This design was run with a modified .lib file in place of the original IHP SG13G2 PDK's. Gate delays, capacitances and power were changed (see the excerpt below), so these are not the results of the original IHP SG13G2. The PDK's .lef, .gds and wire RC files are unchanged.

## src/rtl/uart_sender_if.sv

```systemverilog
// rtl/uart_sender_if.sv - byte handshake between UART controller and uart_sender
interface uart_sender_if;
   logic [7:0] TX_DATA;
   logic       TX_EN;
   logic       TX_STATUS;

   modport master (output TX_DATA, output TX_EN, input TX_STATUS);
   modport slave  (input TX_DATA, input TX_EN, output TX_STATUS);
endinterface

```

## src/rtl/uart_sender.sv

```systemverilog
// rtl/uart_sender.sv - 8-N-1 UART transmitter; define UART_PARITY_EN for 8-E-1 framing
module uart_sender #(
   parameter int CLKS_PER_BIT = 5208
) (
   input  logic         clk,
   input  logic         reset,
   uart_sender_if.slave tx_if,
   output logic         UART_TX
);

   localparam int CW = $clog2(CLKS_PER_BIT);
   localparam logic [CW-1:0] LAST = CW'(CLKS_PER_BIT - 1);

   typedef enum logic [2:0] {
      IDLE,
      START,
      DATA,
`ifdef UART_PARITY_EN
      PARITY,
`endif
      STOP
   } state_t;

   state_t        state_q, state_d;
   logic [CW-1:0] cnt_q, cnt_d;
   logic [2:0]    idx_q, idx_d;
   logic [7:0]    shift_q, shift_d;
   logic          tx_q, tx_d;
   logic          status_q, status_d;

   always_ff @(posedge clk) begin
      if (reset) begin
         state_q  <= IDLE;
         cnt_q    <= '0;
         idx_q    <= '0;
         shift_q  <= '0;
         tx_q     <= 1'b1;
         status_q <= 1'b1;
      end else begin
         state_q  <= state_d;
         cnt_q    <= cnt_d;
         idx_q    <= idx_d;
         shift_q  <= shift_d;
         tx_q     <= tx_d;
         status_q <= status_d;
      end
   end

   // Outputs are computed one edge ahead so UART_TX and TX_STATUS stay registered.
   always_comb begin
      state_d  = state_q;
      cnt_d    = cnt_q;
      idx_d    = idx_q;
      shift_d  = shift_q;
      tx_d     = tx_q;
      status_d = status_q;
      case (state_q)
         IDLE: begin
            tx_d     = 1'b1;
            status_d = 1'b1;
            if (tx_if.TX_EN) begin
               shift_d  = tx_if.TX_DATA;
               state_d  = START;
               cnt_d    = '0;
               idx_d    = '0;
               tx_d     = 1'b0;
               status_d = 1'b0;
            end
         end
         START: begin
            if (cnt_q == LAST) begin
               cnt_d   = '0;
               state_d = DATA;
               tx_d    = shift_q[0];
            end else begin
               cnt_d = cnt_q + CW'(1);
            end
         end
         DATA: begin
            if (cnt_q == LAST) begin
               cnt_d = '0;
               if (idx_q == 3'd7) begin
`ifdef UART_PARITY_EN
                  state_d = PARITY;
                  tx_d    = ^shift_q;
`else
                  state_d = STOP;
                  tx_d    = 1'b1;
`endif
               end else begin
                  idx_d = idx_q + 3'd1;
                  tx_d  = shift_q[idx_q + 3'd1];
               end
            end else begin
               cnt_d = cnt_q + CW'(1);
            end
         end
`ifdef UART_PARITY_EN
         PARITY: begin
            if (cnt_q == LAST) begin
               cnt_d   = '0;
               state_d = STOP;
               tx_d    = 1'b1;
            end else begin
               cnt_d = cnt_q + CW'(1);
            end
         end
`endif
         STOP: begin
            if (cnt_q == LAST) begin
               cnt_d    = '0;
               state_d  = IDLE;
               tx_d     = 1'b1;
               status_d = 1'b1;
            end else begin
               cnt_d = cnt_q + CW'(1);
            end
         end
         default: begin
            state_d  = IDLE;
            tx_d     = 1'b1;
            status_d = 1'b1;
         end
      endcase
   end

   assign UART_TX         = tx_q;
   assign tx_if.TX_STATUS = status_q;

endmodule

```

## src/flat_wrapper.sv

```systemverilog
// flat-port wrapper written by rule: the top's interface ports become plain ports
module uart_sender_flat 
#(
   parameter int CLKS_PER_BIT = 5208
)
  (clk, reset, UART_TX, tx_if_TX_DATA, tx_if_TX_EN, tx_if_TX_STATUS);
  uart_sender_if tx_if_i ();
  input  logic clk;
  input  logic reset;
  output logic UART_TX;
  input wire logic [$bits(tx_if_i.TX_DATA)-1:0] tx_if_TX_DATA;
  input wire logic [$bits(tx_if_i.TX_EN)-1:0] tx_if_TX_EN;
  output wire logic [$bits(tx_if_i.TX_STATUS)-1:0] tx_if_TX_STATUS;
  assign tx_if_i.TX_DATA = tx_if_TX_DATA;
  assign tx_if_i.TX_EN = tx_if_TX_EN;
  assign tx_if_TX_STATUS = tx_if_i.TX_STATUS;
  uart_sender #(.CLKS_PER_BIT(CLKS_PER_BIT)) u_core (.clk(clk), .reset(reset), .tx_if(tx_if_i), .UART_TX(UART_TX));
endmodule
```

## config.mk

```make
export PLATFORM = ihp-sg13g2
export DESIGN_NAME = uart_sender_flat
export DESIGN_NICKNAME = d
export VERILOG_FILES = /design/src/rtl/uart_sender_if.sv /design/src/rtl/uart_sender.sv /design/src/flat_wrapper.sv
export SDC_FILE = /design/constraint.sdc
export NUM_CORES = 1
export LEC_CHECK = 0
export ABC_AREA = 1
export BUFFER_PORTS_ARGS = -buffer_cell sg13g2_buf_2
export CAP_MARGIN = 20
export CORE_ASPECT_RATIO = 0.8
export CORE_UTILIZATION = 50
export CTS_CLUSTER_DIAMETER = 80
export DETAILED_ROUTE_END_ITERATION = 6
export LIB_FILES = /design/modified/sg13g2_stdcell_typ_1p20V_25C.lib
export PLACE_DENSITY = 0.7
export SYNTH_ARGS = -nofsm -noshare
export SYNTH_HDL_FRONTEND = slang
export SYNTH_SLANG_ARGS = --single-unit
```

## constraint.sdc

```tcl
create_clock -name clk -period 2.1 [get_ports clk]
set_clock_uncertainty 0.05 [all_clocks]
set_input_delay 0.21 -clock clk [delete_from_list [all_inputs] [get_ports clk]]
set_output_delay 0.21 -clock clk [all_outputs]
set_load 0.005 [all_outputs]
```

## ihp-sg13g2_excerpts/config.mk

```make
# From ihp-sg13g2/config.mk (excerpt)
# The design's config.mk overrides what is set with ?=.
export DONT_USE_CELLS += \
sg13g2_lgcp_1 \
sg13g2_sighold \
sg13g2_slgcp_1 \
sg13g2_dfrbp_2
export IO_PLACER_V ?= Metal2
export IO_PLACER_H ?= Metal3
export MIN_ROUTING_LAYER    ?= Metal2
export MAX_ROUTING_LAYER    ?= Metal5
```

## ihp-sg13g2_excerpts/tech.lef

```lef
# From ihp-sg13g2/lef/sg13g2_tech.lef (excerpt)
LAYER Metal2
  TYPE ROUTING ;
  DIRECTION VERTICAL ;
  PITCH 0.48 ;
  WIDTH 0.20 ;
END Metal2
LAYER Metal3
  TYPE ROUTING ;
  DIRECTION HORIZONTAL ;
  PITCH 0.42 ;
  WIDTH 0.20 ;
END Metal3
LAYER Metal4
  TYPE ROUTING ;
  DIRECTION VERTICAL ;
  PITCH 0.48 ;
  WIDTH 0.20 ;
END Metal4
LAYER Metal5
  TYPE ROUTING ;
  DIRECTION HORIZONTAL ;
  PITCH 0.42 ;
  WIDTH 0.20 ;
END Metal5
# From ihp-sg13g2/lef/sg13g2_stdcell.lef (excerpt)
SITE CoreSite
  CLASS CORE ;
  SIZE 0.48 BY 3.78 ;
END CoreSite
```

## ihp-sg13g2_excerpts/setRC.tcl

```tcl
# From ihp-sg13g2/setRC.tcl (excerpt)
# kohm/um and pF/um, for estimates until the routed wires are extracted.
set_layer_rc -layer Metal2 -resistance 2.53519E-03 -capacitance 1.69121E-04
set_layer_rc -layer Metal3 -resistance 1.54329E-03 -capacitance 1.82832E-04
set_layer_rc -layer Metal4 -resistance 6.31424E-04 -capacitance 1.66454E-04
set_layer_rc -layer Metal5 -resistance 6.84051E-04 -capacitance 8.57431E-05
set_wire_rc -signal -resistance 2.07259E-03 -capacitance 1.73072E-04
set_wire_rc -clock -resistance 2.48603E-03 -capacitance 1.44812E-04
```

## ihp-sg13g2_excerpts/modified/cells.lib

```liberty
/* modified .lib (not the original values) */
/* An excerpt, not the whole library; the values are the modified ones that the flow read. It holds,
   for a selection of cell families, the type with the most instances after synthesis. Some cells of
   the worst setup path after synthesis are included. Some of that path's arcs have their delay
   table, with only the index points near the path's slews and loads. Further tables are examples,
   with their first few index points only. Everything else is left out. */
/* /design/modified/sg13g2_stdcell_typ_1p20V_25C.lib (modified) */
library (sg13g2_stdcell_typ_1p20V_25C) {
  delay_model : table_lookup;
  capacitive_load_unit (1,pf);
  leakage_power_unit : "1pW";
  time_unit : "1ns";
  voltage_unit : "1V";
  nom_voltage : 1.2;
  power_lut_template (POWER_7x7ds1) {
    variable_1 : input_transition_time;
    variable_2 : total_output_net_capacitance;
  }
  lu_table_template (TIMING_DELAY_7x7ds1) {
    variable_1 : input_net_transition;
    variable_2 : total_output_net_capacitance;
  }
  power_lut_template (passive_POWER_7x1ds1) {
    variable_1 : input_transition_time;
  }
  cell (sg13g2_a21oi_1) {
    area : 9.072;
    cell_leakage_power : 51.5147;
    pin (Y) {
      direction : "output";
      function : "!((A1*A2)+B1)";
      max_capacitance : 0.3;
    }
    pin (A1) {
      direction : "input";
      capacitance : 0.00298378;
    }
    pin (A2) {
      direction : "input";
      capacitance : 0.003019;
    }
    pin (B1) {
      direction : "input";
      capacitance : 0.00284951;
    }
  }
  cell (sg13g2_a21oi_2) {
    area : 14.5152;
    pin (Y) {
      direction : "output";
      function : "!((A1*A2)+B1)";
      max_capacitance : 0.6;
      timing () {
        related_pin : "A1";
        timing_sense : negative_unate;
        timing_type : combinational;
        cell_rise (TIMING_DELAY_7x7ds1) {
          index_1 ("0.0186, 0.0966");
          index_2 ("0.001, 0.0468, 0.078");
          values ( \
            "0.0409816, 0.171379, 0.258242", \
            "0.064606, 0.202457, 0.289762" \
          );
        }
      }
    }
    pin (A1) {
      direction : "input";
      capacitance : 0.00575491;
    }
    pin (A2) {
      direction : "input";
      capacitance : 0.00601948;
    }
    pin (B1) {
      direction : "input";
      capacitance : 0.00558371;
    }
  }
  cell (sg13g2_and2_1) {
    area : 9.072;
    cell_leakage_power : 83.9421;
    pin (X) {
      direction : "output";
      function : "(A*B)";
      max_capacitance : 0.3;
    }
    pin (A) {
      direction : "input";
      capacitance : 0.00279682;
    }
    pin (B) {
      direction : "input";
      capacitance : 0.00278973;
    }
  }
  cell (sg13g2_and3_2) {
    area : 12.7008;
    pin (X) {
      direction : "output";
      function : "(A*B*C)";
      max_capacitance : 0.6;
      timing () {
        related_pin : "A";
        timing_sense : positive_unate;
        timing_type : combinational;
        cell_rise (TIMING_DELAY_7x7ds1) {
          index_1 ("0.0186, 0.0966, 0.174");
          index_2 ("0.001, 0.0468, 0.078");
          values ( \
            "0.0795619, 0.142454, 0.174953", \
            "0.104147, 0.167512, 0.199776", \
            "0.123646, 0.188121, 0.22048" \
          );
        }
      }
    }
    pin (A) {
      direction : "input";
      capacitance : 0.00280991;
    }
    pin (B) {
      direction : "input";
      capacitance : 0.00277636;
    }
    pin (C) {
      direction : "input";
      capacitance : 0.00278062;
    }
  }
  cell (sg13g2_and4_2) {
    area : 16.3296;
    pin (X) {
      direction : "output";
      function : "(A*B*C*D)";
      max_capacitance : 0.6;
      timing () {
        related_pin : "B";
        timing_sense : positive_unate;
        timing_type : combinational;
        cell_rise (TIMING_DELAY_7x7ds1) {
          index_1 ("0.0186, 0.0966");
          index_2 ("0.001, 0.0468, 0.078");
          values ( \
            "0.110652, 0.181306, 0.214889", \
            "0.13261, 0.203218, 0.237116" \
          );
        }
      }
    }
    pin (A) {
      direction : "input";
      capacitance : 0.00261104;
    }
    pin (B) {
      direction : "input";
      capacitance : 0.00274184;
    }
    pin (C) {
      direction : "input";
      capacitance : 0.00273943;
    }
    pin (D) {
      direction : "input";
      capacitance : 0.00274681;
    }
  }
  cell (sg13g2_buf_1) {
    area : 7.2576;
    cell_leakage_power : 66.1902;
    pin (X) {
      direction : "output";
      function : "A";
      max_capacitance : 0.3;
      timing () {
        related_pin : "A";
        timing_sense : positive_unate;
        timing_type : combinational;
        cell_rise (TIMING_DELAY_7x7ds1) {
          index_1 ("0.0186, 0.0966");
          index_2 ("0.001, 0.0234, 0.039");
          values ( \
            "0.0328026, 0.0761079, 0.104868", \
            "0.054763, 0.0984905, 0.127298" \
          );
        }
      }
    }
    pin (A) {
      direction : "input";
      capacitance : 0.00291977;
    }
  }
  cell (sg13g2_dfrbpq_1) {
    area : 48.9888;
    cell_leakage_power : 229.732;
    pin (Q) {
      direction : "output";
      function : "IQ";
      max_capacitance : 0.3;
      timing () {
        related_pin : "CLK";
        timing_sense : non_unate;
        timing_type : rising_edge;
        cell_rise (TIMING_DELAY_7x7ds1) {
          index_1 ("0.0186, 0.0966, 0.174");
          index_2 ("0.001, 0.0234, 0.039");
          values ( \
            "0.131302, 0.186107, 0.222492", \
            "0.162862, 0.21815, 0.254633", \
            "0.184424, 0.23961, 0.276084" \
          );
        }
      }
    }
    pin (CLK) {
      direction : "input";
      capacitance : 0.00357289;
      internal_power () {
        rise_power (passive_POWER_7x1ds1) {
          index_1 ("0.0186, 0.0966");
          values ( \
            "0.0209889, 0.0202549" \
          );
        }
      }
    }
    pin (D) {
      direction : "input";
      capacitance : 0.00183131;
    }
    pin (RESET_B) {
      direction : "input";
      capacitance : 0.00656179;
    }
    ff (IQ,IQN) {
      clear : "RESET_B'";
      clocked_on : "CLK";
      next_state : "D";
    }
  }
  cell (sg13g2_inv_1) {
    area : 5.4432;
    cell_leakage_power : 32.7617;
    pin (Y) {
      direction : "output";
      function : "!(A)";
      max_capacitance : 0.3;
      timing () {
        related_pin : "A";
        timing_sense : negative_unate;
        timing_type : combinational;
        cell_rise (TIMING_DELAY_7x7ds1) {
          index_1 ("0.0186, 0.0966");
          index_2 ("0.001, 0.0234");
          values ( \
            "0.0187139, 0.0772562", \
            "0.0362484, 0.115915" \
          );
        }
      }
      internal_power () {
        related_pin : "A";
        rise_power (POWER_7x7ds1) {
          index_1 ("0.0186, 0.0966, 0.174");
          index_2 ("0.001, 0.0234, 0.039");
          values ( \
            "0.00220164, 0.00283117, 0.00282251", \
            "0.00220098, 0.00248073, 0.00259189", \
            "0.00246703, 0.00239997, 0.00246712" \
          );
        }
      }
    }
    pin (A) {
      direction : "input";
      capacitance : 0.00398576;
    }
  }
  cell (sg13g2_nand2_1) {
    area : 7.2576;
    cell_leakage_power : 59.3093;
    pin (Y) {
      direction : "output";
      function : "!(A*B)";
      max_capacitance : 0.3;
    }
    pin (A) {
      direction : "input";
      capacitance : 0.00305909;
    }
    pin (B) {
      direction : "input";
      capacitance : 0.00315681;
    }
  }
  cell (sg13g2_nand3_1) {
    area : 9.072;
    pin (Y) {
      direction : "output";
      function : "!(A*B*C)";
      max_capacitance : 0.3;
      timing () {
        related_pin : "A";
        timing_sense : negative_unate;
        timing_type : combinational;
        cell_fall (TIMING_DELAY_7x7ds1) {
          index_1 ("0.0186, 0.0966");
          index_2 ("0.001, 0.0234, 0.039");
          values ( \
            "0.0461261, 0.189255, 0.286971", \
            "0.0728916, 0.227935, 0.326208" \
          );
        }
      }
    }
    pin (A) {
      direction : "input";
      capacitance : 0.00305256;
    }
    pin (B) {
      direction : "input";
      capacitance : 0.00319006;
    }
    pin (C) {
      direction : "input";
      capacitance : 0.00315792;
    }
  }
  cell (sg13g2_nor2_1) {
    area : 7.2576;
    cell_leakage_power : 41.4618;
    pin (Y) {
      direction : "output";
      function : "!(A+B)";
      max_capacitance : 0.3;
      timing () {
        related_pin : "A";
        timing_sense : negative_unate;
        timing_type : combinational;
        cell_rise (TIMING_DELAY_7x7ds1) {
          index_1 ("0.0186, 0.0966");
          index_2 ("0.001, 0.0234");
          values ( \
            "0.0419479, 0.172917", \
            "0.0656106, 0.20404" \
          );
        }
      }
    }
    pin (A) {
      direction : "input";
      capacitance : 0.00459143;
    }
    pin (B) {
      direction : "input";
      capacitance : 0.00440778;
    }
  }
  cell (sg13g2_o21ai_1) {
    area : 9.072;
    cell_leakage_power : 69.652;
    pin (Y) {
      direction : "output";
      function : "!((A1+A2)*B1)";
      max_capacitance : 0.3;
      timing () {
        related_pin : "A1";
        timing_sense : negative_unate;
        timing_type : combinational;
        cell_rise (TIMING_DELAY_7x7ds1) {
          index_1 ("0.0186, 0.0966, 0.174");
          index_2 ("0.001, 0.0234, 0.039");
          values ( \
            "0.0461206, 0.154303, 0.228379", \
            "0.0657903, 0.176662, 0.250934", \
            "0.07858, 0.195798, 0.270341" \
          );
        }
      }
      internal_power () {
        related_pin : "B1";
        rise_power (POWER_7x7ds1) {
          index_1 ("0.0186, 0.0966");
          index_2 ("0.001, 0.0234, 0.039");
          values ( \
            "0.0021922, 0.00285698, 0.00284711", \
            "0.00199367, 0.00255146, 0.0026019" \
          );
        }
      }
    }
    pin (A1) {
      direction : "input";
      capacitance : 0.00431558;
    }
    pin (A2) {
      direction : "input";
      capacitance : 0.00427597;
    }
    pin (B1) {
      direction : "input";
      capacitance : 0.00410833;
    }
  }
  cell (sg13g2_tiehi) {
    area : 7.2576;
    cell_leakage_power : 20.3231;
    pin (L_HI) {
      direction : "output";
      function : "1";
    }
  }
  cell (sg13g2_xnor2_1) {
    area : 14.5152;
    cell_leakage_power : 109.07;
    pin (Y) {
      direction : "output";
      function : "!(A^B)";
      max_capacitance : 0.3;
      timing () {
        related_pin : "A";
        timing_sense : non_unate;
        timing_type : combinational;
        cell_rise (TIMING_DELAY_7x7ds1) {
          index_1 ("0.0186, 0.0966, 0.174");
          index_2 ("0.001, 0.0234, 0.039");
          values ( \
            "0.0582038, 0.199464, 0.295691", \
            "0.0876734, 0.233884, 0.330501", \
            "0.105981, 0.263613, 0.361064" \
          );
        }
      }
    }
    pin (A) {
      direction : "input";
      capacitance : 0.0059591;
    }
    pin (B) {
      direction : "input";
      capacitance : 0.00539361;
    }
  }
}
```

(results with the modified .lib)
Word level (Yosys, flattened, before mapping)
Cells that the tools add are included.
{ "word_totals": {"ff_bits": 29, "output_inout_bits": 2, "wordCells": 54} }
{ "op_classes": {"addsub": 2, "n_lt_le_gt_ge": 1, "eq_ne": 11, "muxes": 22, "n_bitwise": 1, "reduce_logical": 11} }
{ "ops": {"columns": ["operator", "count"], "rows": [
  ["$mux 13", 2],
  ["$pmux 13 s2", 1],
  ["$mux 3", 8],
  ["$add 13x1->13 const B", 1],
  ["$eq 13x13->1 const B", 1],
  ["$pmux 3 s4", 1],
  ["$ne 2x1->1 const B", 4],
  ["$eq 3x2->1 const B", 2],
  ["$mux 1", 6],
  ["$pmux 3 s2", 1],
  ["$reduce_and 2->1", 3],
  ["$reduce_and 5->1", 1],
  ["$lt 3x4->1 const B", 1],
  ["$ne 2x2->1 const B", 2],
  ["$pmux 1 s4", 1],
  ["$reduce_and 4->1", 1],
  ["$reduce_bool 2->1", 2],
  ["$add 3x1->3 const B", 1],
  ["$bmux 1 s3", 1],
  ["$eq 3x1->1 const B", 1],
  ["$eq 3x3->1 const B", 1],
  ["$logic_not 3->1", 1],
  ["$pmux 1 s3", 1],
  ["$reduce_and 3->1", 1],
  ["3 further kinds", 3]
]} }

Depth between registers and ports, before layout
{ "logic_depth": {"depth_word": 6, "mapped_depth": 9, "depth_no_buf": 9} }

Worst setup path after synthesis
Ideal clock, no wire load.
{ "synth_timing": {"path_kind": "register to register", "from": "reg u_core.cnt_q[0]", "to": "reg u_core.cnt_q[9]", "setup_time_ns": 0.102, "arrival_ns": 0.842, "setup_slack_ns": 1.106, "path_stages_with_launch": 7, "path_buffers": 0, "period_less_slack_ns": 0.994, "path_cell_list": "dfrbpq_1 and3_2 and4_2 nand3_1 nand2b_2 nand2b_2 a21oi_2"} }
{ "synth_between": {"elab_chain_len": 3, "word_cells_on_any_way": 4} }
{ "synth_lines": {"columns": ["item", "line_no", "rtl"], "rows": [
  ["from (decl)", "uart_sender.sv:25", "logic [CW-1:0] cnt_q, cnt_d;"],
  ["from (signal assigned)", "uart_sender.sv:41", "cnt_q <= cnt_d;"],
  ["$add 13x1->13 or $eq 13x13->1 (tied branches)", null, null],
  ["$mux 13 (*)", "uart_sender.sv:71, uart_sender.sv:80, uart_sender.sv:110", null],
  ["$pmux 13 s2 (*)", "uart_sender.sv:57", "case (state_q)"]
]} }
Mark *: on every way between the ends. The rest lies on a longest branch, timed or not.
A chain may end at the register's enable or synchronous reset.

Worst setup path after layout
{ "layout_timing": {"from": "reg u_core.state_q[0]", "to": "reg u_core.cnt_q[6]"} }
{ "layout_between": {"elab_chain_len": 4, "word_cells_on_any_way": 9} }
{ "layout_lines": {"columns": ["item", "line_no", "rtl"], "rows": [
  ["from (decl)", "uart_sender.sv:24", "state_t state_q, state_d;"],
  ["from (signal assigned)", "uart_sender.sv:40", "state_q <= state_d;"],
  ["$eq 3x1->1 or $eq 3x2->1 (tied branches)", "uart_sender.sv:57", null],
  ["$reduce_or 3->1 (no line)", null, null],
  ["$reduce_bool 2->1 (no line)", null, null],
  ["$reduce_and 2->1 (no line)", null, null]
]} }
Several ways; a longest one is shown, not always the timed one.

Use of the excerpt's cells after synthesis
{ "synth_cell_usage": {"columns": ["cell_type", "count", "area_um2"], "rows": [
  ["inv_1", 30, 163.3],
  ["dfrbpq_1", 28, 1371.7],
  ["o21ai_1", 26, 235.9],
  ["nor2_1", 19, 137.9],
  ["a21oi_1", 18, 163.3],
  ["nand2_1", 18, 130.6],
  ["nand3_1", 13, 117.9],
  ["and2_1", 6, 54.4],
  ["buf_1", 3, 21.8],
  ["and4_2", 1, 16.3],
  ["a21oi_2", 1, 14.5],
  ["xnor2_1", 1, 14.5],
  ["and3_2", 1, 12.7],
  ["tiehi", 1, 7.3],
  ["types not in the excerpt (14)", 29, 328.3],
  ["all cells", 195, 2790.4]
]} }

Slew, load and delay along the worst setup path after synthesis
Ideal clock, no wire load.
{ "synth_launch": {"path_kind": "register to register", "launch_clock_arrival_ns": 0.0000} }
{ "synth_path_arcs": {"columns": ["cell_type", "arc", "edges", "input_transition_ns", "load_pF", "arc_delay_ns", "t_out_ns"], "rows": [
  ["dfrbpq_1", "CLK to Q", "rise to rise", 0.0000, 0.0144, 0.1564, 0.1564],
  ["and3_2", "A to X", "rise to rise", 0.0575, 0.0190, 0.1166, 0.2730],
  ["and4_2", "B to X", "rise to rise", 0.0460, 0.0119, 0.1352, 0.4083],
  ["nand3_1", "A to Y", "rise to fall", 0.0423, 0.0093, 0.1088, 0.5170],
  ["nand2b_2", "A_N to Y", "fall to fall", 0.1082, 0.0091, 0.1520, 0.6690],
  ["nand2b_2", "A_N to Y", "fall to fall", 0.0479, 0.0086, 0.1216, 0.7906],
  ["a21oi_2", "A1 to Y", "fall to rise", 0.0465, 0.0018, 0.0518, 0.8425]
]} }
{ "synth_capture": {"arrival_ns": 0.8425, "required_ns": 1.9484, "setup_slack_ns": 1.1060} }

(results with the modified .lib)
==> out/results.txt <==
Vias: 1334
Metal3 GRT Util: 0.100
P&R area growth vs syn: 14.6%
Root buf cell: buf_4
Final cell count without fillers: 243
Worst Path Max Fanout: 7
P per Cell Area: 734 nW/um^2
Fillers: 303
Worst min path class: in2reg
Post-Syn Area: 2790 um^2
Antenna Diode Count: 0
Max_cap viols: 0
Final TNS setup: 0 ns
Routing usage on Metal4: 0
CP arrival: 1.18 ns
Final WL: 4530 um
DR WL/cell: 18.6 um
Via density per instance: 5.49
Starting Density: 0.523
Tmin final: 1.20 ns
Post-cts resize count: 0
1st-iter DRT viols: 78
Largest net degree at the start of global routing: 9
Num rows: 17
Drt drc: 0
Vias in the first global route: 1400
Relative slew slack: 0.907
Worst Tran Pin Value: 0.233 ns
Die area: 12100 um^2
First-pass GRT wire length: 7930 um
Final HPWL DP: 3670 um
Max H-tree Level: 2
Cells after Synth: 195
Critical path class: reg2reg
Metal4 Wirelength: 46 um
Leak: 56.1 nW
Flop and latch count out of synthesis: 28
Clk buf depth: 2
Ys flop type: dfrbpq_1
Critical path required time: 2.08 ns
Chip Height: 102 um
Die Wd: 119 um
Tap Count: 0
CTS tree: built
Max Slew Vio Count: 0
Syn_area_per_cell: 14.3 um^2
Placed cells: 238
Ports: 13
Global route overflow: 0
Synth unique cells: 28
Metal2 usage: 0.130
Number of clock sinks: 28
Pre-Repair DR Iteration Count: 4
GR peak layer: Metal2
Total power: 0.00235 W
Worst Setup End Kind: register
Port buffer count: 12
Max frequency: 0.835 GHz
Skew-Pair Late Insertion Delay: 0.13 ns
Hold_buf cts: 0
Max-fanout violation count: 0
All-Layer GR Usage: 0.0569
Final Cycle Share: 0.570
Metal3 wire len: 2210 um
RSZ-0062 raised after global routing: no
Core box area: 5340 um^2
Post-layout nets: 256
Share of cells above drive strength 1: 0.123
Wl on Metal2: 2270 um
Post-synthesis sequential area ratio: 0.492
CP Launch Type: register
Post-route ant nets: 0
Peak supply drop: 9.07 mV
Initial antenna violation count: 0
Reg clk slew, reported paths: 0.04 ns
Outcome: completed
Post-CTS Setup Bufs: 0
# setup viols final: 0
Syn. warnings: 1
Hold_ws: 0.162 ns
GP Congestion: 0.491
CTS buffer count: 5
Final hold vios: 0
report_power, final:
| part | internal (W) | total, W | switching [W] |
|---|---|---|---|
| logic | 0.000170 | 0.000439 | 0.000268 |
| clock network | 0.000129 | 0.000256 | 0.000127 |
| registers | 0.00160 | 0.00165 | 0.0000506 |
sequential cells by signal, indices dropped and copies added, names as in the netlist:
register and cells:
u_core.cnt_q 13, u_core.shift_q 8, u_core.idx_q 3, u_core.state_q 2, u_core.UART_TX 1, u_core.tx_if.TX_STATUS 1
cell families (layout without fill, tap and decap cells):
group | Yosys count | count (layout) | share of synthesized area
XOR/XNOR | 1 | 1 | 0.00520
AO/OA/AOI/OAI | 50 | 50 | 0.169
flip-flops | 28 | 28 | 0.492
buffers and inverters | 36 | 57 | 0.0754
other | 1 | 28 | 0.00260
AND/OR/NAND/NOR | 79 | 79 | 0.256
synth_stat cells (2+ instances only):
cell	n	area (um^2)
inv_1	30	163
dfrbpq_1	28	1370
o21ai_1	26	236
nor2_1	19	138
a21oi_1	18	163
nand2_1	18	131
nand3_1	13	118
and2_1	6	54.4
nand4_1	5	54.4
a22oi_1	4	43.4
and3_1	4	50.8
buf_1	3	21.8
nor2_2	3	32.7
inv_2	2	14.5
nand2_2	2	21.8
nand2b_2	2	29.0
stage by stage:
stage               worst slack [ns]  cell area, um^2   util
floorplan                       1.11             2990      -
global placement               0.902             3120  0.586
detailed placement             0.911             3120  0.586
CTS                            0.901             3200  0.599
global route                   0.768             3200  0.599
finish                         0.902             3200  0.599
path summary, 6_finish.rpt:
path / startpoint / endpoint / slack (ns) / depth (start not counted)
hold / removal: tx_if_TX_DATA[5] / u_core.shift_q[5] / 0.16 / 3
hold reg to reg: u_core.shift_q[6] / u_core.shift_q[6] / 0.21 / 2
setup / recovery: u_core.state_q[0] / u_core.cnt_q[6] / 0.90 / 8
setup reg to reg: u_core.state_q[0] / u_core.cnt_q[6] / 0.90 / 8
per-layer routing:
| metal | share of wire | vias to the layer above |
|---|---|---|
| Metal5 | 0 | - |
| Metal4 | 0.010 | 0 |
| Metal3 | 0.49 | 14 |
| Metal1 | - | 741 |
| Metal2 | 0.50 | 579 |
worst max-delay path: stages, from the launching register on:
cell      delay, ns
dfrbpq_1       0.21
nor2_2         0.16
inv_4          0.05
buf_1          0.10
nor2_2         0.18
inv_2          0.08
nand2_1        0.09
nand3_1        0.10
nor2_1         0.07
layout make-up:
class	instances	area [um^2]	area share
Clock buffer	5	72.6	0.0227
Inverter	33	189	0.0590
Multi-Input combinational cell	130	1200	0.376
Sequential cell	28	1370	0.429
Tie cell	28	203	0.0636
Timing Repair Buffer	19	160	0.0499
cells in the final DEF (no fill, tap or decap), drive strengths merged:
cell type / netlist / final
tiehi: 1 / 28
nor4: 1 / 1
inv: 33 / 33
a21oi: 19 / 19
o21ai: 26 / 26
and4: 2 / 2
buf: 3 / 24
and2: 6 / 6
nand2: 20 / 20
nand3: 13 / 13
and3: 5 / 5
a221oi: 1 / 1
nor2: 22 / 22
nor3: 1 / 1
nand3b: 1 / 1
a22oi: 4 / 4
nand2b: 3 / 3
dfrbpq: 28 / 28
xnor2: 1 / 1
nand4: 5 / 5
(Power assumes the default switching activity.)
